File: src/rtl/time_set_pkg.sv
// Shared types, digit limits and BCD helpers for the time-entry controller.
package time_set_pkg;

  typedef enum logic [2:0] {
    ST_IDLE    = 3'd0,
    ST_EDIT_H1 = 3'd1,
    ST_EDIT_H0 = 3'd2,
    ST_EDIT_M1 = 3'd3,
    ST_EDIT_M0 = 3'd4,
    ST_COMMIT  = 3'd5
  } state_e;

  localparam logic [3:0] H1_MAX    = 4'd2;
  localparam logic [3:0] H0_MAX    = 4'd9;
  localparam logic [3:0] H0_MAX_20 = 4'd3;
  localparam logic [3:0] M1_MAX    = 4'd5;
  localparam logic [3:0] M0_MAX    = 4'd9;

  localparam logic [5:0] HOUR_LAST   = 6'd23;
  localparam logic [5:0] MINUTE_LAST = 6'd59;

  // Binary 0..63 to {tens, units} BCD using a compare chain (no divider).
  function automatic logic [7:0] bin2bcd2(input logic [5:0] v);
    logic [3:0] tens;
    logic [3:0] units;
    if (v >= 6'd60) begin
      tens = 4'd6; units = 4'(v - 6'd60);
    end else if (v >= 6'd50) begin
      tens = 4'd5; units = 4'(v - 6'd50);
    end else if (v >= 6'd40) begin
      tens = 4'd4; units = 4'(v - 6'd40);
    end else if (v >= 6'd30) begin
      tens = 4'd3; units = 4'(v - 6'd30);
    end else if (v >= 6'd20) begin
      tens = 4'd2; units = 4'(v - 6'd20);
    end else if (v >= 6'd10) begin
      tens = 4'd1; units = 4'(v - 6'd10);
    end else begin
      tens = 4'd0; units = v[3:0];
    end
    return {tens, units};
  endfunction

  // One wrapping step of a digit within 0..max.
  function automatic logic [3:0] step_digit(input logic [3:0] v,
                                            input logic [3:0] max,
                                            input logic       up);
    if (up) return (v >= max) ? 4'd0 : v + 4'd1;
    else    return (v == 4'd0) ? max : v - 4'd1;
  endfunction

endpackage

File: src/rtl/time_set_entry_btn_edge_det.sv
// Rising-edge detector for a vector of debounced button levels.
module btn_edge_det #(
  parameter int unsigned N = 4
) (
  input  logic         clk,
  input  logic         rst,
  input  logic [N-1:0] lvl,
  output logic [N-1:0] rise
);

  logic [N-1:0] prev_q;
  logic [N-1:0] prev_d;

  // Next previous-level value is simply the current level.
  always_comb begin
    prev_d = lvl;
  end

  // Register the previous button levels.
  always_ff @(posedge clk or negedge rst) begin
    if (!rst) prev_q <= '0;
    else      prev_q <= prev_d;
  end

  assign rise = lvl & ~prev_q;

endmodule

File: src/rtl/time_set_entry.sv
// Button-driven time-entry controller feeding the alarm clock set interface.
// Optional edit timeout is enabled by defining SET_TIMEOUT_EN.
module time_set_entry
  import time_set_pkg::*;
#(
  parameter int unsigned TIMEOUT_CYCLES = 1_000_000_000,
  parameter int unsigned TO_W           = 30
) (
  input  logic       clk,
  input  logic       rst,
  input  logic       btn_enter,
  input  logic       btn_next,
  input  logic       btn_inc,
  input  logic       btn_dec,
  input  logic [5:0] cur_hour,
  input  logic [5:0] cur_minute,
  output logic [3:0] hour1,
  output logic [3:0] hour0,
  output logic [3:0] minute1,
  output logic [3:0] minute0,
  output logic       set,
  output logic       editing,
  output logic [1:0] digit_sel
);

  localparam logic [TO_W-1:0] TO_LAST = TO_W'(TIMEOUT_CYCLES - 1);

  logic [3:0] rise;
  logic       ev_enter, ev_next, ev_inc, ev_dec;
  logic       to_hit;

  state_e     state_q, state_d;
  logic [3:0] h1_q, h1_d, h0_q, h0_d, m1_q, m1_d, m0_q, m0_d;
  logic       set_q, set_d;
  logic       editing_q, editing_d;
  logic [1:0] sel_q, sel_d;
  logic [7:0] hour_bcd, min_bcd;
  logic [3:0] h0_max;

  btn_edge_det #(.N(4)) u_edge (
    .clk  (clk),
    .rst  (rst),
    .lvl  ({btn_dec, btn_inc, btn_next, btn_enter}),
    .rise (rise)
  );

  assign ev_enter = rise[0];
  assign ev_next  = rise[1];
  assign ev_inc   = rise[2];
  assign ev_dec   = rise[3];

`ifdef SET_TIMEOUT_EN
  logic [TO_W-1:0] to_q, to_d;
  logic            in_edit;

  // Idle-cycle counter for edit abort; restarts on any button edge.
  always_comb begin
    in_edit = state_q inside {ST_EDIT_H1, ST_EDIT_H0, ST_EDIT_M1, ST_EDIT_M0};
    to_hit  = in_edit && (rise == 4'b0000) && (to_q == TO_LAST);
    to_d    = '0;
    if (in_edit && (rise == 4'b0000) && !to_hit) to_d = to_q + 1'b1;
  end

  // Timeout counter register.
  always_ff @(posedge clk or negedge rst) begin
    if (!rst) to_q <= '0;
    else      to_q <= to_d;
  end
`else
  logic unused_to_last;
  assign to_hit         = 1'b0;
  assign unused_to_last = ^TO_LAST;
`endif

  // Next-state, digit editing and registered output computation.
  always_comb begin
    state_d  = state_q;
    h1_d     = h1_q;
    h0_d     = h0_q;
    m1_d     = m1_q;
    m0_d     = m0_q;
    sel_d    = sel_q;
    set_d    = 1'b0;
    hour_bcd = bin2bcd2((cur_hour > HOUR_LAST) ? 6'd0 : cur_hour);
    min_bcd  = bin2bcd2((cur_minute > MINUTE_LAST) ? 6'd0 : cur_minute);
    h0_max   = (h1_q == H1_MAX) ? H0_MAX_20 : H0_MAX;
    case (state_q)
      ST_IDLE: begin
        if (ev_enter) begin
          state_d      = ST_EDIT_H1;
          sel_d        = 2'd0;
          {h1_d, h0_d} = hour_bcd;
          {m1_d, m0_d} = min_bcd;
        end
      end
      ST_EDIT_H1, ST_EDIT_H0, ST_EDIT_M1, ST_EDIT_M0: begin
        if (ev_enter) begin
          state_d = ST_COMMIT;
          set_d   = 1'b1;
        end else if (ev_next) begin
          sel_d = sel_q + 2'd1;
          case (state_q)
            ST_EDIT_H1: state_d = ST_EDIT_H0;
            ST_EDIT_H0: state_d = ST_EDIT_M1;
            ST_EDIT_M1: state_d = ST_EDIT_M0;
            default:    state_d = ST_EDIT_H1;
          endcase
        end else if (ev_inc ^ ev_dec) begin
          case (state_q)
            ST_EDIT_H1: begin
              h1_d = step_digit(h1_q, H1_MAX, ev_inc);
              // Moving into the 20s pulls an over-range unit hour down.
              if (h1_d == H1_MAX && h0_q > H0_MAX_20) h0_d = H0_MAX_20;
            end
            ST_EDIT_H0: h0_d = step_digit(h0_q, h0_max, ev_inc);
            ST_EDIT_M1: m1_d = step_digit(m1_q, M1_MAX, ev_inc);
            default:    m0_d = step_digit(m0_q, M0_MAX, ev_inc);
          endcase
        end else if (to_hit) begin
          state_d = ST_IDLE;
        end
      end
      ST_COMMIT: state_d = ST_IDLE;
      default:   state_d = ST_IDLE;
    endcase
    editing_d = state_d inside {ST_EDIT_H1, ST_EDIT_H0, ST_EDIT_M1, ST_EDIT_M0};
  end

  // FSM state and registered outputs.
  always_ff @(posedge clk or negedge rst) begin
    if (!rst) begin
      state_q   <= ST_IDLE;
      h1_q      <= '0;
      h0_q      <= '0;
      m1_q      <= '0;
      m0_q      <= '0;
      set_q     <= 1'b0;
      editing_q <= 1'b0;
      sel_q     <= '0;
    end else begin
      state_q   <= state_d;
      h1_q      <= h1_d;
      h0_q      <= h0_d;
      m1_q      <= m1_d;
      m0_q      <= m0_d;
      set_q     <= set_d;
      editing_q <= editing_d;
      sel_q     <= sel_d;
    end
  end

  assign hour1     = h1_q;
  assign hour0     = h0_q;
  assign minute1   = m1_q;
  assign minute0   = m0_q;
  assign set       = set_q;
  assign editing   = editing_q;
  assign digit_sel = sel_q;

endmodule

File: config.mk
export PLATFORM = asap7
export DESIGN_NAME = time_set_entry
export DESIGN_NICKNAME = d
export VERILOG_FILES = /design/src/rtl/time_set_pkg.sv /design/src/rtl/time_set_entry_btn_edge_det.sv /design/src/rtl/time_set_entry.sv
export SDC_FILE = /design/constraint.sdc
export NUM_CORES = 1
export LEC_CHECK = 0
export BUFFER_PORTS_ARGS = -buffer_cell BUFx2_ASAP7_75t_R
export CAP_MARGIN = 40
export CORE_ASPECT_RATIO = 1.4
export CORE_UTILIZATION = 45
export CORNER = TC
export CTS_CLUSTER_SIZE = 24
export DETAILED_ROUTE_END_ITERATION = 8
export PLACE_DENSITY_LB_ADDON = 0.2
export SKIP_CTS_REPAIR_TIMING = 1
export SLEW_MARGIN = 0
export SYNTH_ARGS = -nofsm -noshare
export SYNTH_HDL_FRONTEND = slang
export SYNTH_SLANG_ARGS = --single-unit
File: constraint.sdc
# times in ps, capacitances in fF
create_clock -name clk -period 649 [get_ports clk]
set_clock_uncertainty 10 [all_clocks]
set_input_delay 32.45 -clock clk [delete_from_list [all_inputs] [get_ports clk]]
set_output_delay 32.45 -clock clk [all_outputs]
set_load 1 [all_outputs]
=== Word-level counts from Yosys, hierarchy flattened ===
Index checks and enable logic that the tools add are counted.

* Output and inout port bits: 20
* Input port bits: 18
* Logic and storage cells: 167
* Flip-flop bits (word level): 27

* Add/sub/neg operators: 21
* Reductions and logical operators: 15
* Equality and inequality tests: 20
* $lt $le $gt $ge: 19
* Bitwise gates (word level): 3
* Multiplexer cells: 80

{| class="wikitable"
|+ Operators by type and width
! kind !! count
|-
| 4-bit 2-to-1 mux || 51
|-
| 4-bit case mux with 2 select lines || 5
|-
| 6-bit greater-or-equal comparator, second input constant || 6
|-
| 4-bit subtractor, second input constant || 8
|-
| 6-bit by 5-bit greater-or-equal comparator with 1-bit output, second input constant || 4
|-
| 3-bit 2-to-1 mux || 8
|-
| 6-bit AND reduction || 3
|-
| 4-bit by 1-bit adder with 4-bit output, second input constant || 4
|-
| 4-bit logical NOT || 4
|-
| 2-bit inequality test, second input constant || 8
|-
| 4-bit by 1-bit subtractor with 4-bit output, second input constant || 4
|-
| 2-bit 2-to-1 mux || 7
|-
| 3-bit by 2-bit == test with 1-bit output, second input constant || 4
|-
| 6-bit by 4-bit greater-or-equal comparator with 1-bit output, second input constant || 2
|-
| 6-bit 2-to-1 mux || 2
|-
| 3-bit case mux with 3 select lines || 1
|-
| 4-bit by 2-bit == test with 1-bit output, second input constant || 2
|-
| 4-bit by 2-bit subtractor with 4-bit output, second input constant || 2
|-
| 4-bit by 3-bit subtractor with 4-bit output, second input constant || 2
|-
| 7-bit AND reduction || 1
|-
| 3-bit by 1-bit == test with 1-bit output, second input constant || 2
|-
| 3-bit == test, second input constant || 2
|-
| 6-bit by 5-bit greater-than comparator with 1-bit output, second input constant || 1
|-
| 6-bit greater-than comparator, second input constant || 1
|-
| other kinds (20) || 24
|}

=== Longest topological paths before layout ===
Gate-level depths: netlist of run 1.

* Word-level depth: 16
* Mapped depth: 8
* Depth with buffers taken out: 7

=== By module ===
From an unflattened synthesis of run 1, not the netlist that was laid out.

* Cell total of the unflattened synthesis: 308
* Area total of the unflattened synthesis: 36.975 µm²

{| class="wikitable"
|+ Modules (own cells, without submodules)
! module !! area an instance (µm²) !! instances !! cells an instance !! sequential area each (µm²)
|-
| time_set_entry || 34.832 || 1 || 299 || 8.719
|-
| btn_edge_det || 2.143 || 1 || 9 || 1.516
|}

=== Least setup slack after synthesis of run 1 ===
Ideal clock, no wire load.

* Path type: reg2reg
* Start point: register u_edge.prev_q[2]
* End point: register h1_q[2], in the netlist hour1[2]
* Period minus slack after synthesis: 301.1 ps
* Buffers on the path: 0
* Setup slack: 347.9 ps
* Cell stages (with the launch flop): 7
* Arrival: 263.0 ps
* Data required time: 610.9 ps
* Setup time: 28.1 ps
* Cells stage by stage: DFFASRHQNx1 -> AND2x2 -> XNOR2x2 -> OA21x2 -> OR3x2 -> OR5x1 -> OAI21x1

* Longest elaborated chain between the ends: 13
* Elaborated cells on any way between the ends: 16
* Those cells by class: 1 x eq/ne; 11 x mux; 3 x bitwise; 1 x reduce/logical

{| class="wikitable"
|+ Ends and longest elaborated chain
! item !! RTL line !! RTL
|-
| start: declaration || time_set_entry_btn_edge_det.sv:11 || <nowiki>logic [N-1:0] prev_q;</nowiki>
|-
| start signal: assignment || time_set_entry_btn_edge_det.sv:22 || <nowiki>else prev_q <= prev_d;</nowiki>
|-
| 4-bit inverter * || time_set_entry_btn_edge_det.sv:25 || <nowiki>assign rise = lvl & ~prev_q;</nowiki>
|-
| 4-bit bitwise AND * || time_set_entry_btn_edge_det.sv:25 ||
|-
| 4-bit 2-to-1 mux || time_set_pkg.sv:48 || <nowiki>if (up) return (v >= max) ? 4'd0 : v + 4'd1;</nowiki>
|-
| 4-bit 2-to-1 mux || time_set_entry.sv:109 || <nowiki>case (state_q)</nowiki>
|-
| 4-bit 2-to-1 mux || time_set_entry.sv:108 || <nowiki>end else if (ev_inc ^ ev_dec) begin</nowiki>
|-
| 4-bit 2-to-1 mux || time_set_entry.sv:100 || <nowiki>end else if (ev_next) begin</nowiki>
|-
| 4-bit 2-to-1 mux || time_set_entry.sv:97 || <nowiki>if (ev_enter) begin</nowiki>
|-
| 4-bit 2-to-1 mux || time_set_entry.sv:87 || <nowiki>case (state_q)</nowiki>
|-
| 4-bit 2-to-1 mux || time_set_entry.sv:109 ||
|-
| 4-bit 2-to-1 mux || time_set_entry.sv:108 ||
|-
| 4-bit 2-to-1 mux || time_set_entry.sv:100 ||
|-
| 4-bit 2-to-1 mux || time_set_entry.sv:97 ||
|-
| 4-bit case mux with 2 select lines || time_set_entry.sv:87 ||
|-
| end signal: assignment || time_set_entry.sv:133 || <nowiki>h1_q <= '0;</nowiki>
|-
| end signal: assignment || time_set_entry.sv:142 || <nowiki>h1_q <= h1_d;</nowiki>
|-
| end: declaration || time_set_entry.sv:33 || <nowiki>logic [3:0] h1_q, h1_d, h0_q, h0_d, m1_q, m1_d, m0_q, m0_d;</nowiki>
|}

Mark *: on every way between the ends. The rest lies on a longest branch, timed or not. The select of a mux whose other input is x is not followed.
A chain may end at the register's enable or synchronous reset.

=== Worst setup path after layout of run 1 ===
* Start point: register state_q[0]
* End point: register h1_q[2], in the netlist hour1[2]

* Longest elaborated chain between the ends: 4
* Elaborated cells on any way between the ends: 14
* Those cells by class: 9 x eq/ne; 1 x mux; 4 x reduce/logical

{| class="wikitable"
|+ Ends and longest elaborated chain
! item !! RTL line !! RTL
|-
| start: declaration || time_set_entry.sv:32 || <nowiki>state_e state_q, state_d;</nowiki>
|-
| start signal: assignment || time_set_entry.sv:141 || <nowiki>state_q <= state_d;</nowiki>
|-
| 3-bit by 1-bit == test with 1-bit output (tied with other cells) || time_set_entry.sv:87, time_set_entry.sv:109 ||
|-
| 4-bit OR reduction || time_set_entry.sv:87 ||
|-
| 2-bit inequality test (no source line) or 2-bit nonzero test (tied branches) || n/a ||
|-
| 6-bit AND reduction (no source line) || n/a ||
|}

Parallel ways exist; a longest one is shown, timed or not.

==> flow_summary.yaml, run 1 <==
status:
  status: "completed"
floorplanning:
  die_w_um: 9.65
  initial_core_util_pct: 45.9
  ios: 38
  core-area_um2: 80.2
  row_count: 39
  fp.dieH_um: 12.7
  fp.dieArea_um2: 123
pwr:
  vdd_drop_max_v: 0.00225
  power.leakage_nw: 29.1
  powerDensity_mw_per_mm2: 9170
final_layout:
  antenna_cells: 0
  drive_above_1_share_pct: 34.7
  multi_input_area_um2: 23.0
  final_core_util_pct: 52.9
  syn2layout_area_growth_pct: 15.2
  regArea_um2: 10.2
  final_common_cell: "BUFx2"
  final_cell_mix: "54 x BUFx2, 35 x AO21x1, 34 x INVx1"
  finalNetCount: 388
  fillers: 457
timing:
  rsz0062_at_grt: "false"
  report.final.slew_viol_count: 0
  finalCriticalPeriod_ps: 391
  tightestPinTransition_ps: 167
  fin_hold_ws_ps: 4.57
  fmax_ghz: 2.55
  finalSetupTns_ps: 0
  hold_violations: 0
  slew_headroom_pct: 48.0
  period_share_pct: 60.3
  setup_violations: 0
setup_path:
  critPathArrivalTime_ps: 414
  cpMostUsedCell: "NAND2x2"
  path_cells: "NAND2x2 > XNOR2x1 > NAND2x2 > INVx4 > OR3x2 > OR5x1 > OAI21x1"
  required_ps: 672
  crit_family: "simple AND/OR/NAND/NOR gates"
  cp-startpoint: "state_q[0]"
  critPathLaunchType: "flop"
  crit_slowest_cell: "DFFASRHQNx1"
  rr_startpoint: "state_q[0]"
  max_stage_delay_ps: 96
  path_max_fanout: 22
  critPathCaptureType: "flop"
  path_buf_inv: 1
  path_class: "reg2reg"
logic_synthesis:
  synth_cell_type_count: 37
  syn_area_per_cell_um2: 0.118
  synth_cells: 311
  synth_seq_area_share_pct: 27.8
  ys_warn_count: 1
  netlist_area_um2: 36.8
  ys_ff_latch: 27
job:
  cap_violations: 0
grt:
  grt_max_degree: 28
  grt_use_total_pct: 7.66
  grt_pass1_wl_um: 1240
  grt_pass1_vias: 2785
  overflow: 0
route:
  viasPerCell: 6.76
  drcViolationCount: 0
  drtIter0Drc: 56
  vias: 3020
  final_antenna_net_count: 0
  drt_pass1_iterations: 3
  routed_wl_um: 750
  wl_per_cell_um: 1.68
clocking:
  cts.htree.levels: 1
  clock-root-buffer: "BUFx2"
  cts_buffer_depth: 2
  clkTransAtPathRegs_ps: 44
  cts_buffers: 3
  cts_tree: "built"
  numClockSinks: 27
  clkLatencyLatePin_ps: 52
min_path:
  hold_start: "btn_inc"
  hp-class: "in2reg"
placed_design:
  dp_hpwl_um: 565
  gp_congestion: 0.546
  io_buffers: 37
==> synth_stat cells <==
library cell	number	area, µm²
NAND2x1	27	2.36
OR2x2	4	0.350
NAND3x1	1	0.160
OAI21x1	6	0.700
XNOR2x2	7	1.12
XOR2x2	2	0.321
OR3x2	1	0.102
OA22x2	1	0.146
AND4x2	2	0.233
AND3x1	17	1.49
AOI22x1	1	0.146
AO21x1	35	3.06
OR3x1	13	1.14
OA211x2	15	1.75
DFFASRHQNx1	27	10.2
INVx4	1	0.0875
OA21x2	25	2.55
NAND2x2	2	0.292
BUFx6f	3	0.437
INVx1	34	1.49
BUFx2	17	1.24
AND2x2	11	0.962
NOR2x1	11	0.962
TIEHIx1	1	0.0437
OR5x1	2	0.233
OAI22x1	1	0.146
AOI21x1	9	1.05
AND4x1	10	1.02
XNOR2x1	1	0.175
AO221x1	3	0.437
AO22x1	2	0.262
BUFx3	3	0.262
AO32x1	3	0.350
INVx2	1	0.0583
AND5x1	3	0.350
AND5x2	1	0.292
OR4x1	8	0.816
==> per-stage QoR <==
step	instance area, µm²	std cells	power (mW)	worst slack [ps]
5_1_grt	42.4	447	0.406	245
4_1_cts	41.4	433	0.388	261
3_5_place_dp	41.0	429	0.362	261
6_report	42.4	447	0.389	258
3_3_place_gp	41.0	429	0.361	265
2_1_floorplan	38.0	337	0.341	348
==> cells by family after synthesis <==
kind of cell	Yosys count	share of synthesized area [%]
simple gates	113	29.2
compound gates	101	28.8
buf+inv	59	9.70
flops	27	27.8
xor+xnor	10	4.39
other cells	1	0.119
==> routing by layer <==
layer	global-route usage (%)	vias to the layer above	routed length, µm
M1	-	1182	-
M2	16.2	1669	265
M3	16.9	147	404
M4	1.75	22	61
M5	2.13	0	19
M6	0	0	0
M7	0	-	0
==> worst min-delay path, cell delays in order <==
cell	delay (ps)
BUFx2	15
BUFx2	22
BUFx2	20
==> report_power, final <==
| group | switching, mW | internal (mW) | total (mW) |
|---|---|---|---|
| Clock | 0.0146 | 0.0113 | 0.0258 |
| Combinational | 0.121 | 0.133 | 0.254 |
| Sequential | 0.0389 | 0.0699 | 0.109 |
| Total | 0.175 | 0.214 | 0.389 |
==> worst paths after layout <==
check                      slack [ps]               end  depth (start not counted)
hold / removal                      5  u_edge.prev_q[2]                          3
setup / recovery                  258          hour1[2]                          7
min in group asynchronous           7  u_edge.prev_q[0]                          3
setup reg to reg                  258          hour1[2]                          7
hold reg to reg                    60          hour1[2]                          1
max in group asynchronous         555          hour1[1]                          4
==> cell type report <==
type,count,share of cell area [%]
clock buffers,4,0.996
multi-input cells,224,54.1
repair buffers,51,8.76
flip-flops and latches,27,24.1
well taps,78,5.36
tie cells,27,2.78
inverters,36,3.85
==> registers in the layout (all words and copies together) (netlist names) <==
name	count
hour1	4
minute1	4
minute0	4
digit_sel	2
set	1
hour0	4
editing	1
u_edge.prev_q	4
state_q	3
Power figures use the tool's default switching activity.
==> run 2: changes to the inputs <==
- clock period: 649 -> 360 ps (I/O delays scaled with it)
==> run 2 against run 1 <==
Compared with the run above:
- worst setup slack worse by 230 ps
- sequential power is 61% higher
- clock power is 51% higher
- non-clock buffer count is 14 higher
- critical path depth stayed put
- via count is 0.60% higher
- highest routed layer unchanged
- critical endpoint unchanged
- largest power group unchanged
==> flow_summary.yaml, run 2 (same netlist as run 1, synthesis figures left out) <==
status:
  status: "completed"
final_layout:
  final_common_cell: "BUFx2"
  finalNetCount: 402
  antenna_cells: 0
  syn2layout_area_growth_pct: 18.1
  fillers: 490
  drive_above_1_share_pct: 37.1
  final_cell_mix: "59 x BUFx2, 35 x AO21x1, 34 x INVx1"
  fin_area_um2: 43.5
clocking:
  numClockSinks: 27
  cts_buffers: 3
  cts.htree.levels: 1
  clock-root-buffer: "BUFx2"
  clkLatencyLatePin_ps: 55
  cts_tree: "built"
  clkTransAtPathRegs_ps: 53
  cts_buffer_depth: 2
floorplanning:
  die_w_um: 9.65
  initial_core_util_pct: 45.9
  row_count: 39
  fp.dieArea_um2: 123
  ios: 38
  fp.dieH_um: 12.7
  core-area_um2: 80.2
pwr:
  vdd_drop_max_v: 0.00372
  powerDensity_mw_per_mm2: 16500
  power.leakage_nw: 30.3
  p_total_mw: 0.718
setup_path:
  required_ps: 389
  path_max_fanout: 11
  path_class: "reg2reg"
  critPathArrivalTime_ps: 359
  critPathLaunchType: "flop"
  cpMostUsedCell: "NAND2x2"
  max_stage_delay_ps: 77
  crit_slowest_cell: "DFFASRHQNx1"
  crit_family: "simple AND/OR/NAND/NOR gates"
  path_cells: "NAND2x2 > XNOR2x1 > NAND2x2 > INVx4 > OR3x2 > OR5x1 > OAI21x1"
  critPathCaptureType: "flop"
  path_buf_inv: 1
timing:
  finalCriticalPeriod_ps: 330
  slew_headroom_pct: 60.9
  setup_violations: 0
  fmax_ghz: 3.03
  report.final.slew_viol_count: 0
  hold_violations: 0
  tightestPinTransition_ps: 125
  period_share_pct: 91.7
  rsz0062_at_grt: "false"
  fin_hold_ws_ps: 5.00
  finalSetupTns_ps: 0
  worst_slack_ps: 29.9
min_path:
  hp-class: "in2reg"
grt:
  overflow: 0
  grt_pass1_vias: 2772
  grt_use_total_pct: 7.47
  grt_pass1_wl_um: 1220
  grt_max_degree: 28
route:
  final_antenna_net_count: 0
  viasPerCell: 6.59
  drt_pass1_iterations: 3
  drtIter0Drc: 26
  drcViolationCount: 0
  wl_per_cell_um: 1.70
  vias: 3038
  routed_wl_um: 783
placed_design:
  io_buffers: 37
  gp_congestion: 0.590
  post-place-ws_ps: 35.1
  place_area_um2: 41.8
  dp_hpwl_um: 588
job:
  cap_violations: 0
==> run 2: area by class of cell <==
| class | instances | area, µm² | share of cell area, % |
|---|---|---|---|
| tap | 78 | 2.27 | 5.23 |
| inverter | 36 | 1.63 | 3.76 |
| clock inverter | 1 | 0.0875 | 0.201 |
| clock buffer | 3 | 0.219 | 0.503 |
| multi-input combinational | 224 | 23.0 | 52.9 |
| sequential | 27 | 10.2 | 23.5 |
| timing repair buffer | 65 | 4.87 | 11.2 |
| tie | 27 | 1.18 | 2.72 |
==> run 2: metal layers <==
| metal | track usage, % | routed length, µm |
|---|---|---|
| M2 | 15.4 | 270 |
| M5 | 2.10 | 26 |
| M6 | 0 | 0 |
| M4 | 1.31 | 55 |
| M7 | 0 | 0 |
| M3 | 17.1 | 430 |
==> run 2: final timing paths <==
kind	startpoint	end	slack [ps]	depth (start not counted)
setup / recovery	state_q[1]	hour1[2]	30	7
setup reg to reg	state_q[1]	hour1[2]	30	7
hold / removal	cur_minute[3]	minute0[2]	5	4
hold reg to reg	hour1[2]	hour1[2]	62	1
max in group asynchronous	rst	minute1[1]	294	4
min in group asynchronous	rst	hour1[2]	8	4
==> run 2: stage by stage <==
step / instances / util [%]
floorplan: 337 / -
global placement: 438 / 52.1
detailed placement: 438 / 52.1
CTS: 442 / 52.5
global route: 461 / 54.2
finish: 461 / 54.2
==> run 2: power by group <==
group / internal [mW] / total [mW] / switching [mW]
Sequential: 0.126 / 0.176 / 0.0505
Combinational: 0.259 / 0.502 / 0.244
Clock: 0.0101 / 0.0389 / 0.0288
==> run 2: tightest hold or removal path: cells and delay by family <==
kind / cells / cell delay, ps
AOI/OAI and AO/OA: 3 / 50
buffers and inverters: 1 / 25
==> run 3: changes to the inputs <==
- BUFFER_PORTS_ARGS: -buffer_cell BUFx2_ASAP7_75t_R -> default
- CTS_CLUSTER_DIAMETER: default -> 8
- DONT_BUFFER_PORTS: default -> 1
==> run 3 against run 2 <==
Compared with the run above:
- core utilization fell by 1.4 points
- worst setup slack got worse by 5.5 ps
- routed wire length rose by 0.89%
- flip-flop and latch count did not move
- clock-buffer cell count did not move
- cell count fell by 3.3%
- global-route usage rose by 0.10 points
- first-iteration DRC count rose to 3.5 times the previous value
==> flow_summary.yaml, run 3 (same netlist as run 1, synthesis figures left out) <==
status:
  status: "completed"
final_layout:
  final_common_cell: "BUFx2"
  finalNetCount: 387
  drive_above_1_share_pct: 34.5
  fillers: 433
  final_core_util_pct: 52.9
  antenna_cells: 0
  final_cell_mix: "44 x BUFx2, 35 x AO21x1, 34 x INVx1"
  syn2layout_area_growth_pct: 15.1
route:
  drcViolationCount: 0
  routed_wl_um: 790
  drt_pass1_iterations: 4
  wl_m4_um: 72
  wl_m2_um: 261
  wl_per_cell_um: 1.77
  drtIter0Drc: 91
  vias: 3027
  viasPerCell: 6.79
  final_antenna_net_count: 0
  routed-wl-m3_um: 430
pwr:
  power.leakage_nw: 29.2
  p_total_mw: 0.699
  comb_power_share_pct: 69.3
  vdd_drop_max_v: 0.00375
  internal-power_mw: 0.381
  powerDensity_mw_per_mm2: 16500
  pwr-share-seq_pct: 24.9
  p_switching_mw: 0.318
  p_sw_share_pct: 45.4
  clockPowerShare_pct: 5.8
timing:
  fmax_ghz: 2.98
  hold_violations: 0
  rsz0062_at_grt: "false"
  period_share_pct: 93.2
  tightestPinTransition_ps: 121
  setup_violations: 0
  finalCriticalPeriod_ps: 336
  slew_headroom_pct: 62.3
  fin_hold_ws_ps: 1.07
  finalSetupTns_ps: 0
  report.final.slew_viol_count: 0
floorplanning:
  ios: 38
  core-area_um2: 80.2
  initial_core_util_pct: 45.9
  die_w_um: 9.65
  fp.dieArea_um2: 123
  row_count: 39
  fp.dieH_um: 12.7
clocking:
  clock-root-buffer: "BUFx2"
  cts_tree: "built"
  cts_buffer_depth: 2
  numClockSinks: 27
  clkTransAtPathRegs_ps: 52
  cts.htree.levels: 1
  clkLatencyLatePin_ps: 55
  cts_buffers: 3
setup_path:
  critPathLaunchType: "flop"
  crit_slowest_cell: "DFFASRHQNx1"
  path_max_fanout: 18
  cpMostUsedCell: "OA211x2"
  path_cells: "AND2x2 > BUFx3 > OA211x2 > AO21x1 > OA211x2 > AO22x1 > BUFx2 > AOI21x1"
  critPathArrivalTime_ps: 368
  path_buf_inv: 2
  max_stage_delay_ps: 81
  path_class: "reg2reg"
  crit_family: "compound AO/OA/AOI/OAI gates"
  required_ps: 393
  critPathCaptureType: "flop"
placed_design:
  io_buffers: 0
  dp_hpwl_um: 585
  gp_congestion: 0.580
min_path:
  hp-class: "in2reg"
job:
  cap_violations: 0
grt:
  grt_pass1_vias: 2606
  overflow: 0
  grt_use_total_pct: 7.58
  grt_pass1_wl_um: 1230
  grt_max_degree: 28
## run 3: power by group through the flow
stage | clock network, mW | registers [mW] | logic, mW
finish | 0.0405 | 0.174 | 0.484
global route | 0.0422 | 0.178 | 0.508
CTS | 0.0399 | 0.175 | 0.467
detailed placement | 0 | 0.178 | 0.466
global placement | 0 | 0.178 | 0.464
floorplan | 0 | 0.151 | 0.464
## run 3: area by class of cell
type,count,area (µm²),share of cell area [%]
tie,27,1.18,2.79
tap,78,2.27,5.37
sequential,27,10.2,24.1
inverter,36,1.63,3.85
timing repair buffer,50,3.78,8.91
multi-input combinational,224,23.0,54.2
clock buffer,3,0.219,0.516
clock inverter,1,0.0875,0.206
## run 3: worst min-delay path: stages
cell     delay [ps]
INVx1             6
OR4x1            18
NAND2x1           8
AO21x1           18
OA21x2           22
## run 3: layer usage
metal / share of wire, % / vias to the layer above / track usage, %
M3: 54 / 168 / 16.7
M2: 33 / 1645 / 15.9
M7: 0 / - / 0
M1: - / 1180 / -
M5: 3.2 / 0 / 2.10
M6: 0 / 0 / 0
M4: 9.1 / 34 / 1.99
## run 3: metrics by stage
step                      instances  area (µm²)  worst slack (ps)
after floorplan                 337        38.0              58.9
after global placement          401        39.1              45.2
after detailed placement        401        39.1              40.1
after CTS                       405        39.4              34.5
after global routing            446        42.4              13.6
final                           446        42.4              24.4
## run 3: worst paths after layout
kind                             startpoint  depth (start not counted)               end  slack (ps)
max                        u_edge.prev_q[2]                          8        minute0[2]          24
min                             cur_hour[1]                          5          hour0[3]           1
max reg2reg                u_edge.prev_q[2]                          8        minute0[2]          24
min reg2reg                        hour1[2]                          1          hour1[2]          60
max in group asynchronous               rst                          4      digit_sel[0]         298
min in group asynchronous               rst                          4  u_edge.prev_q[0]          13
